File: config.mk
export PLATFORM = ihp-sg13g2
export DESIGN_NAME = match_tracker
export DESIGN_NICKNAME = d
export VERILOG_FILES = /design/src/rtl/match_tracker.sv
export SDC_FILE = /design/constraint.sdc
export NUM_CORES = 1
export LEC_CHECK = 0
export ABC_CLOCK_PERIOD_IN_PS = 1500
export BUFFER_PORTS_ARGS = -buffer_cell sg13g2_buf_4
export CORE_AREA = 18 18 81 84
export CTS_CLUSTER_DIAMETER = 60
export DETAILED_ROUTE_END_ITERATION = 6
export DIE_AREA = 0 0 99 102
export GPL_TIMING_DRIVEN = 0
export PLACE_DENSITY = 0.87
export SYNTH_ARGS = -nofsm -noshare
export SYNTH_HDL_FRONTEND = slang
export SYNTH_SLANG_ARGS = --single-unit
File: constraint.sdc
create_clock -name clk -period 1.5 [get_ports clk]
set_input_delay 0.075 -clock clk [delete_from_list [all_inputs] [get_ports clk]]
set_output_delay 0.075 -clock clk [all_outputs]
set_load 0.1 [all_outputs]
File: src/rtl/match_tracker.sv
// rtl/match_tracker.sv - match scorekeeper: counts rounds/wins/losses, flags finish and winner.
// Optional early finish on a decided outcome is enabled by defining EARLY_FINISH_EN.
module match_tracker #(
    parameter int ROUNDS = 9,
    parameter int CNT_W  = 4
) (
    input  logic             clk,
    input  logic             rst_n,
    input  logic             clear,
    input  logic             result_valid,
    input  logic [1:0]       result,
    output logic             result_ready,
    output logic [CNT_W-1:0] round,
    output logic [CNT_W-1:0] win,
    output logic [CNT_W-1:0] lose,
    output logic             fin,
    output logic             fin_pulse,
    output logic [1:0]       printwinner
);

    typedef enum logic {PLAY, DONE} state_t;

    localparam logic [CNT_W:0]   ROUNDS_X = (CNT_W+1)'(ROUNDS);
    localparam logic [CNT_W-1:0] ONE      = CNT_W'(1);

    state_t           state, state_nx;
    logic [CNT_W-1:0] round_nx, win_nx, lose_nx;
    logic             fin_nx, pulse_nx, ready_nx;
    logic [1:0]       pw_nx;
    logic [CNT_W:0]   w_ext, l_ext, remaining;
    logic             accept, counted, decided;

    always_comb begin
        state_nx  = state;
        round_nx  = round;
        win_nx    = win;
        lose_nx   = lose;
        fin_nx    = fin;
        pw_nx     = printwinner;
        pulse_nx  = 1'b0;

        accept  = (state == PLAY) && result_valid;
        counted = accept && (result != 2'b00);

        if (counted) begin
            round_nx = round + ONE;
            if (result == 2'b01) win_nx  = win + ONE;
            if (result == 2'b10) lose_nx = lose + ONE;
        end

        // Lead checks are done one bit wider so l + remaining cannot wrap.
        w_ext     = {1'b0, win_nx};
        l_ext     = {1'b0, lose_nx};
        remaining = ROUNDS_X - {1'b0, round_nx};
        decided   = ({1'b0, round_nx} == ROUNDS_X);
`ifdef EARLY_FINISH_EN
        decided = decided || (w_ext > l_ext + remaining) || (l_ext > w_ext + remaining);
`else
        decided = decided && (remaining == '0);
`endif

        if (counted && decided) begin
            state_nx = DONE;
            fin_nx   = 1'b1;
            pulse_nx = 1'b1;
            if (w_ext > l_ext)      pw_nx = 2'b10;
            else if (l_ext > w_ext) pw_nx = 2'b11;
            else                    pw_nx = 2'b01;
        end

        // A same-cycle result is dropped when a new match starts.
        if (clear) begin
            state_nx = PLAY;
            round_nx = '0;
            win_nx   = '0;
            lose_nx  = '0;
            fin_nx   = 1'b0;
            pulse_nx = 1'b0;
            pw_nx    = 2'b00;
        end

        ready_nx = (state_nx == PLAY);
    end

    always_ff @(posedge clk) begin
        if (!rst_n) begin
            state        <= PLAY;
            round        <= '0;
            win          <= '0;
            lose         <= '0;
            fin          <= 1'b0;
            fin_pulse    <= 1'b0;
            printwinner  <= 2'b00;
            result_ready <= 1'b1;
        end else begin
            state        <= state_nx;
            round        <= round_nx;
            win          <= win_nx;
            lose         <= lose_nx;
            fin          <= fin_nx;
            fin_pulse    <= pulse_nx;
            printwinner  <= pw_nx;
            result_ready <= ready_nx;
        end
    end

endmodule

==> flow_summary.yaml, run 1 <==
power_and_ir_drop:
  ir_drop_mv: 2.02
  p_total_uw: 899
  cellPowerDensity_mw_per_mm2: 337
  leakagePower_nw: 101
layout:
  layout_common_cells: "23 x buf_4, 19 x nor2_1, 18 x dfrbpq_1, 18 x tiehi, 11 x xnor2_1"
  syn2layout_area_growth_pct: 28.8
  fillers: 198
  final_nets: 186
  num_antenna_cells: 0
  final_area_mm2: 0.00267
  final_core_util: 0.667
  layout_commonest_cell: "buf_4"
  fin_cells: 180
  drive_gt1_frac: 0.272
global_routing:
  antenna_found_initial: 0
  grt_pass1_vias: 959
  grt_overflow: 0
  grt_first_pass_wirelength_um: 5930
  grt_max_degree: 9
  track_usage: 0.0544
place:
  dp_slack_ps: 24.6
  dpl.cell_count: 171
  place.gp.congestion: 0.487
  placed_cell_area_mm2: 0.00255
  post-dp-hpwl_um: 2850
  portBuffers: 22
route:
  via_count: 1008
  vias_per_cell: 5.60
  remaining_drc_errors: 0
  drtPass1Iterations: 4
  antenna_left: 0
  wl_per_cell_um: 21.2
  routed_wl_um: 3810
  dr.first_iter.drc_count: 113
cts:
  cts_buffers: 5
  path_clk_slew_ps: 60
  h-tree-depth: 2
  cts_sinks: 18
  cts_tree: "done"
  clockBufferDepth: 2
  worstSkewPairLatency_ps: 200
  cts-root-buf: "buf_2"
timing:
  fmax_mhz: 702
  drv_fanout: 0
  whs_ps: 112
  tns_ps: 0
  worstMarginPinSlew_ps: 263
  min_period_ps: 1420
  final_max_slew_viol_count: 0
  skew_ps: 15.4
  fin_ws_ps: 75.5
  relSlewSlack: 0.895
  hold_viol_final: 0
  finalSetupViolCount: 0
  min_period_over_period: 0.950
critical_path:
  max_stage_delay_ps: 220
  crit_type: "reg -> reg"
  cp_top_family: "simple AND/OR/NAND/NOR gates"
  crit_buf_inv: 3
  cp-end-kind: "flop"
  slowest_stage: "dfrbpq_1"
  r2r_setup_slack_ps: 80
  worst_ep_arrival_time_ps: 1490
  crit_path_start_kind: "flop"
  cpMostUsedCell: "buf_8"
  cp_max_fo: 8
  cp_cell_sequence: "buf_8 -> buf_2 -> nand2_2 -> nor3_2 -> buf_8 -> mux2_2 -> a21oi_1 -> nand3_1 -> a21oi_2"
  worstPathRequired_ps: 1570
logic_synthesis:
  yosysUniqueCellTypes: 32
  synth_compound_area_frac: 0.0734
  synthCells: 128
  syn-cell-area_mm2: 0.00208
  avgSynthCellArea_um2: 16.2
  synth-simple-area-share: 0.276
  ys_seq_area_frac: 0.425
  yosysWarnings: 1
  ys_ff_latch: 18
  synth_mux_area_frac: 0.0542
  synth_comb_area_leader: "simple AND/OR/NAND/NOR gates"
  synth_xor_area_frac: 0.0979
worst_hold_path:
  hold_class: "in -> reg"
floorplan:
  dieArea_mm2: 0.0101
  num_rows: 17
  ios: 23
  n_tap_cell: 0
  fp.dieH_um: 102
  core_mm2: 0.00401
  fp.dieW_um: 99
  start_util: 0.518
flow_run:
  maxCapViolations: 0
run_status:
  status: "finished, final reports clean"
==> cell families after synthesis <==
family / after synthesis
and+or+nand+nor: 61
DFF: 18
AOI/OAI and AO/OA: 15
xor gates and xnor gates: 14
buffers and inverters: 14
muxes: 5
other: 1
==> worst reg2reg max path, stage by stage (launching register included) <==
cell	delay, ps
dfrbpq_1	220
buf_8	80
buf_2	110
nand2_2	80
nor3_2	150
buf_8	120
mux2_2	170
a21oi_1	100
nand3_1	150
a21oi_2	90
==> report_power, final <==
group | switching [mW] | internal, mW
Combinational | 0.0418 | 0.0286
Clock | 0.112 | 0.0703
Sequential | 0.00241 | 0.644
==> flip-flops by register name, indices dropped and copies added (netlist names) <==
register and flops:
printwinner 2, fin_pulse 1, win 4, round 4, result_ready 1, state 1
lose 4, fin 1
==> synth_stat cells <==
library cell / number / area (um2)
inv_1: 8 / 43.5
buf_2: 1 / 9.07
nand2_2: 1 / 10.9
mux2_2: 1 / 20.0
mux4_1: 1 / 38.1
and2_1: 4 / 36.3
xnor2_1: 11 / 160
nand2_1: 5 / 36.3
buf_1: 1 / 7.26
nand2b_2: 3 / 43.5
tiehi: 1 / 7.26
nor2b_2: 1 / 12.7
nor2_1: 21 / 152
or4_1: 2 / 29.0
dfrbpq_1: 18 / 882
o21ai_1: 6 / 54.4
nand3_1: 4 / 36.3
nor4_1: 4 / 43.5
mux2_1: 3 / 54.4
or2_1: 3 / 27.2
a21oi_1: 6 / 54.4
nor3_1: 4 / 36.3
nor3_2: 2 / 32.7
nor2b_1: 2 / 18.1
buf_4: 1 / 14.5
and4_1: 1 / 14.5
or3_2: 1 / 14.5
nand2b_1: 2 / 18.1
xor2_1: 3 / 43.5
buf_8: 3 / 70.8
a221oi_1: 3 / 43.5
nand4_1: 1 / 10.9
==> path summary, 6_finish.rpt <==
| kind | start | to | cells after the start |
|---|---|---|---|
| worst max-delay path | win[0]$_SDFF_PP0_ | printwinner[0]$_SDFFE_PP0P_ | 9 |
| worst min-delay path | clear | printwinner[1]$_SDFFE_PP0P_ | 4 |
| worst max register to register | win[0]$_SDFF_PP0_ | printwinner[0]$_SDFFE_PP0P_ | 9 |
| worst min register to register | fin$_SDFFE_PP0P_ | fin$_SDFFE_PP0P_ | 2 |
==> routing by layer <==
metal   vias up  GRT usage  wire length, um  share of wire
Metal5        -          0                0              0
Metal2      448      0.155             2270           0.59
Metal1      534          -                -              -
Metal4        0          0              113          0.030
Metal3       26     0.0713             1430           0.38
==> area by class of cell <==
class                   instances  area, um2  area share
clock buffers                   5       45.4      0.0170
clock inverters                 2       10.9     0.00407
inverters                       8       43.5      0.0163
plain buffers                   6        102      0.0380
repair buffers                 28        383       0.143
tie cells                      18        131      0.0489
flip-flops and latches         18        882       0.330
multi-input cells              95       1080       0.403
==> timing repair <==
| item | 4_1_cts | 5_1_grt |
|---|---|---|
| setup buffers | 0 | 2 |
| hold endpoints to repair | 0 | 0 |
| setup endpoints to repair | 1 | 1 |
| pin swaps | 0 | 2 |
| hold buffers | 0 | 0 |
| gates resized for setup | 1 | 9 |
Note: power is estimated with default switching activity, not from simulation.
==> run 2: changes to the inputs <==
--- a/config.mk
+++ b/config.mk
@@ -12,6 +12,7 @@
 export DETAILED_ROUTE_END_ITERATION = 6
 export DIE_AREA = 0 0 99 102
 export GPL_TIMING_DRIVEN = 0
+export HOLD_SLACK_MARGIN = 0.15
 export PLACE_DENSITY = 0.87
 export SYNTH_ARGS = -nofsm -noshare
 export SYNTH_HDL_FRONTEND = slang
==> run 2 against run 1 <==
Net effect: sequential power about the same; sequential share of layout area fell by 0.59 points; highest routed layer unchanged; critical path depth unchanged; register-to-register slack hardly changed; via count is 2.6% higher; cell count is 1.7% higher; clock-buffer cell count unchanged; clock power barely moved; sequential cell count stayed put; hold slack improved by 80 ps; worst setup slack gained 5.6 ps.
==> flow_summary.yaml, run 2 (synthesis gave the netlist of run 1 again) <==
power_and_ir_drop:
  leakagePower_nw: 99.5
  p_total_uw: 903
  cellPowerDensity_mw_per_mm2: 332
  ir_drop_mv: 2.02
global_routing:
  grt_pass1_vias: 969
  grt_max_degree: 9
  grt_first_pass_wirelength_um: 5960
  grt_overflow: 0
  track_usage: 0.0547
  antenna_found_initial: 0
run_status:
  status: "finished, final reports clean"
critical_path:
  cp_top_family: "simple AND/OR/NAND/NOR gates"
  worst_ep_arrival_time_ps: 1480
  max_stage_delay_ps: 220
  cp_cell_sequence: "buf_8 -> buf_2 -> nand2_2 -> nor3_2 -> buf_8 -> mux2_2 -> a21oi_1 -> nand3_1 -> a21oi_2"
  crit_path_start_kind: "flop"
  cpMostUsedCell: "buf_8"
  r2r_setup_slack_ps: 80
  worstPathRequired_ps: 1560
  cp-end-kind: "flop"
  rr_worst_depth: 9
  r2r_end: "printwinner[0]$_SDFFE_PP0P_"
  cp_max_fo: 8
  crit_buf_inv: 3
  slowest_stage: "dfrbpq_1"
  reg2reg_from: "win[0]$_SDFF_PP0_"
  crit_type: "reg -> reg"
timing:
  min_period_ps: 1420
  finalSetupViolCount: 0
  worstMarginPinSlew_ps: 264
  whs_ps: 191
  fmax_mhz: 705
  drv_fanout: 0
  skew_ps: 15.1
  min_period_over_period: 0.946
  final_max_slew_viol_count: 0
  relSlewSlack: 0.895
  hold_viol_final: 0
  fin_ws_ps: 81.2
place:
  post-dp-hpwl_um: 2850
  dpl.cell_count: 171
  portBuffers: 22
  place.gp.congestion: 0.487
  dp_slack_ps: 24.6
worst_hold_path:
  min_path_cells: 5
  min_delay_worst_endpoint: "win[3]$_SDFF_PP0_"
  min_from: "result[0]"
  hold_class: "in -> reg"
cts:
  cts_sinks: 18
  cts-root-buf: "buf_2"
  worstSkewPairLatency_ps: 200
  path_clk_slew_ps: 70
  clockBufferDepth: 2
  cts_buffers: 5
  cts_tree: "done"
  h-tree-depth: 2
route:
  drtPass1Iterations: 4
  wl_metal3_um: 1450
  wl_per_cell_um: 20.9
  via_count: 1034
  wl_metal2_um: 2240
  remaining_drc_errors: 0
  routed_wl_um: 3830
  antenna_left: 0
  vias_per_cell: 5.65
  dr.first_iter.drc_count: 101
  metal4_length_um: 130
floorplan:
  num_rows: 17
  dieArea_mm2: 0.0101
  fp.dieW_um: 99
  start_util: 0.518
  fp.dieH_um: 102
  core_mm2: 0.00401
  ios: 23
  n_tap_cell: 0
layout:
  drive_gt1_frac: 0.268
  layout_commonest_cell: "buf_4"
  syn2layout_area_growth_pct: 31.1
  layout_common_cells: "23 x buf_4, 19 x nor2_1, 18 x dfrbpq_1, 18 x tiehi, 11 x xnor2_1"
  num_antenna_cells: 0
  regArea_um2: 882
  multi_input_area_mm2: 0.00108
  largestRegisters: "lose: 4 flops, round: 4 flops, win: 4 flops"
  fin_cells: 183
  fillers: 193
  final_core_util: 0.679
  final_nets: 189
flow_run:
  maxCapViolations: 0
run 2: cell types whose count changed in the layout (fill, tap and decap cells not counted), sizes merged:
cell | before | now
dlygate4sd3 | 0 | 3
run 2: area by class of cell:
class,instances,area share
multi-input combinational,95,0.395
sequential,18,0.324
timing repair buffer,31,0.159
tie,18,0.0480
buffer,6,0.0373
clock buffer,5,0.0167
inverter,8,0.0160
clock inverter,2,0.00400
run 2: worst max-delay path by stage:
stage	from	endpoint	cells past startpoint
after floorplan	win[0]$_SDFF_PP0_	printwinner[0]$_SDFFE_PP0P_	7
after global placement	win[0]$_SDFF_PP0_	printwinner[0]$_SDFFE_PP0P_	7
after detailed placement	win[0]$_SDFF_PP0_	printwinner[0]$_SDFFE_PP0P_	9
after CTS	win[0]$_SDFF_PP0_	printwinner[0]$_SDFFE_PP0P_	9
after global routing	win[0]$_SDFF_PP0_	printwinner[0]$_SDFFE_PP0P_	9
final	win[0]$_SDFF_PP0_	printwinner[0]$_SDFFE_PP0P_	9
run 2: worst reg2reg max path, stage by stage, from the launching register on:
cell and delay [ps]:
dfrbpq_1 220, buf_8 80, buf_2 110, nand2_2 80
nor3_2 150, buf_8 120, mux2_2 170, a21oi_1 100
nand3_1 150, a21oi_2 90
run 2: what timing repair did:
| action | 4_1_cts | 5_1_grt |
|---|---|---|
| setup endpoints to repair | 1 | 1 |
| pin swaps | 0 | 2 |
| hold buffers | 3 | 0 |
| hold endpoints to repair | 8 | 0 |
| gates resized for setup | 1 | 9 |
| setup buffers | 0 | 2 |
run 2: power breakdown:
group	internal, mW	switching [mW]
combinational	0.0328	0.0423
sequential	0.644	0.00240
clock	0.0703	0.111
run 2: metrics by stage:
step / setup TNS [ps] / cell area, um2
floorplan: 0 / 2200
global placement: 0 / 2520
detailed placement: 0 / 2550
CTS: 0 / 2650
global route: -19.6 / 2720
finish: 0 / 2720
run 2: routing by layer:
layer	vias to the layer above	part of all wire	GRT usage
Metal4	0	0.034	0
Metal2	466	0.59	0.155
Metal1	540	-	-
Metal5	-	0	0
Metal3	28	0.38	0.0721
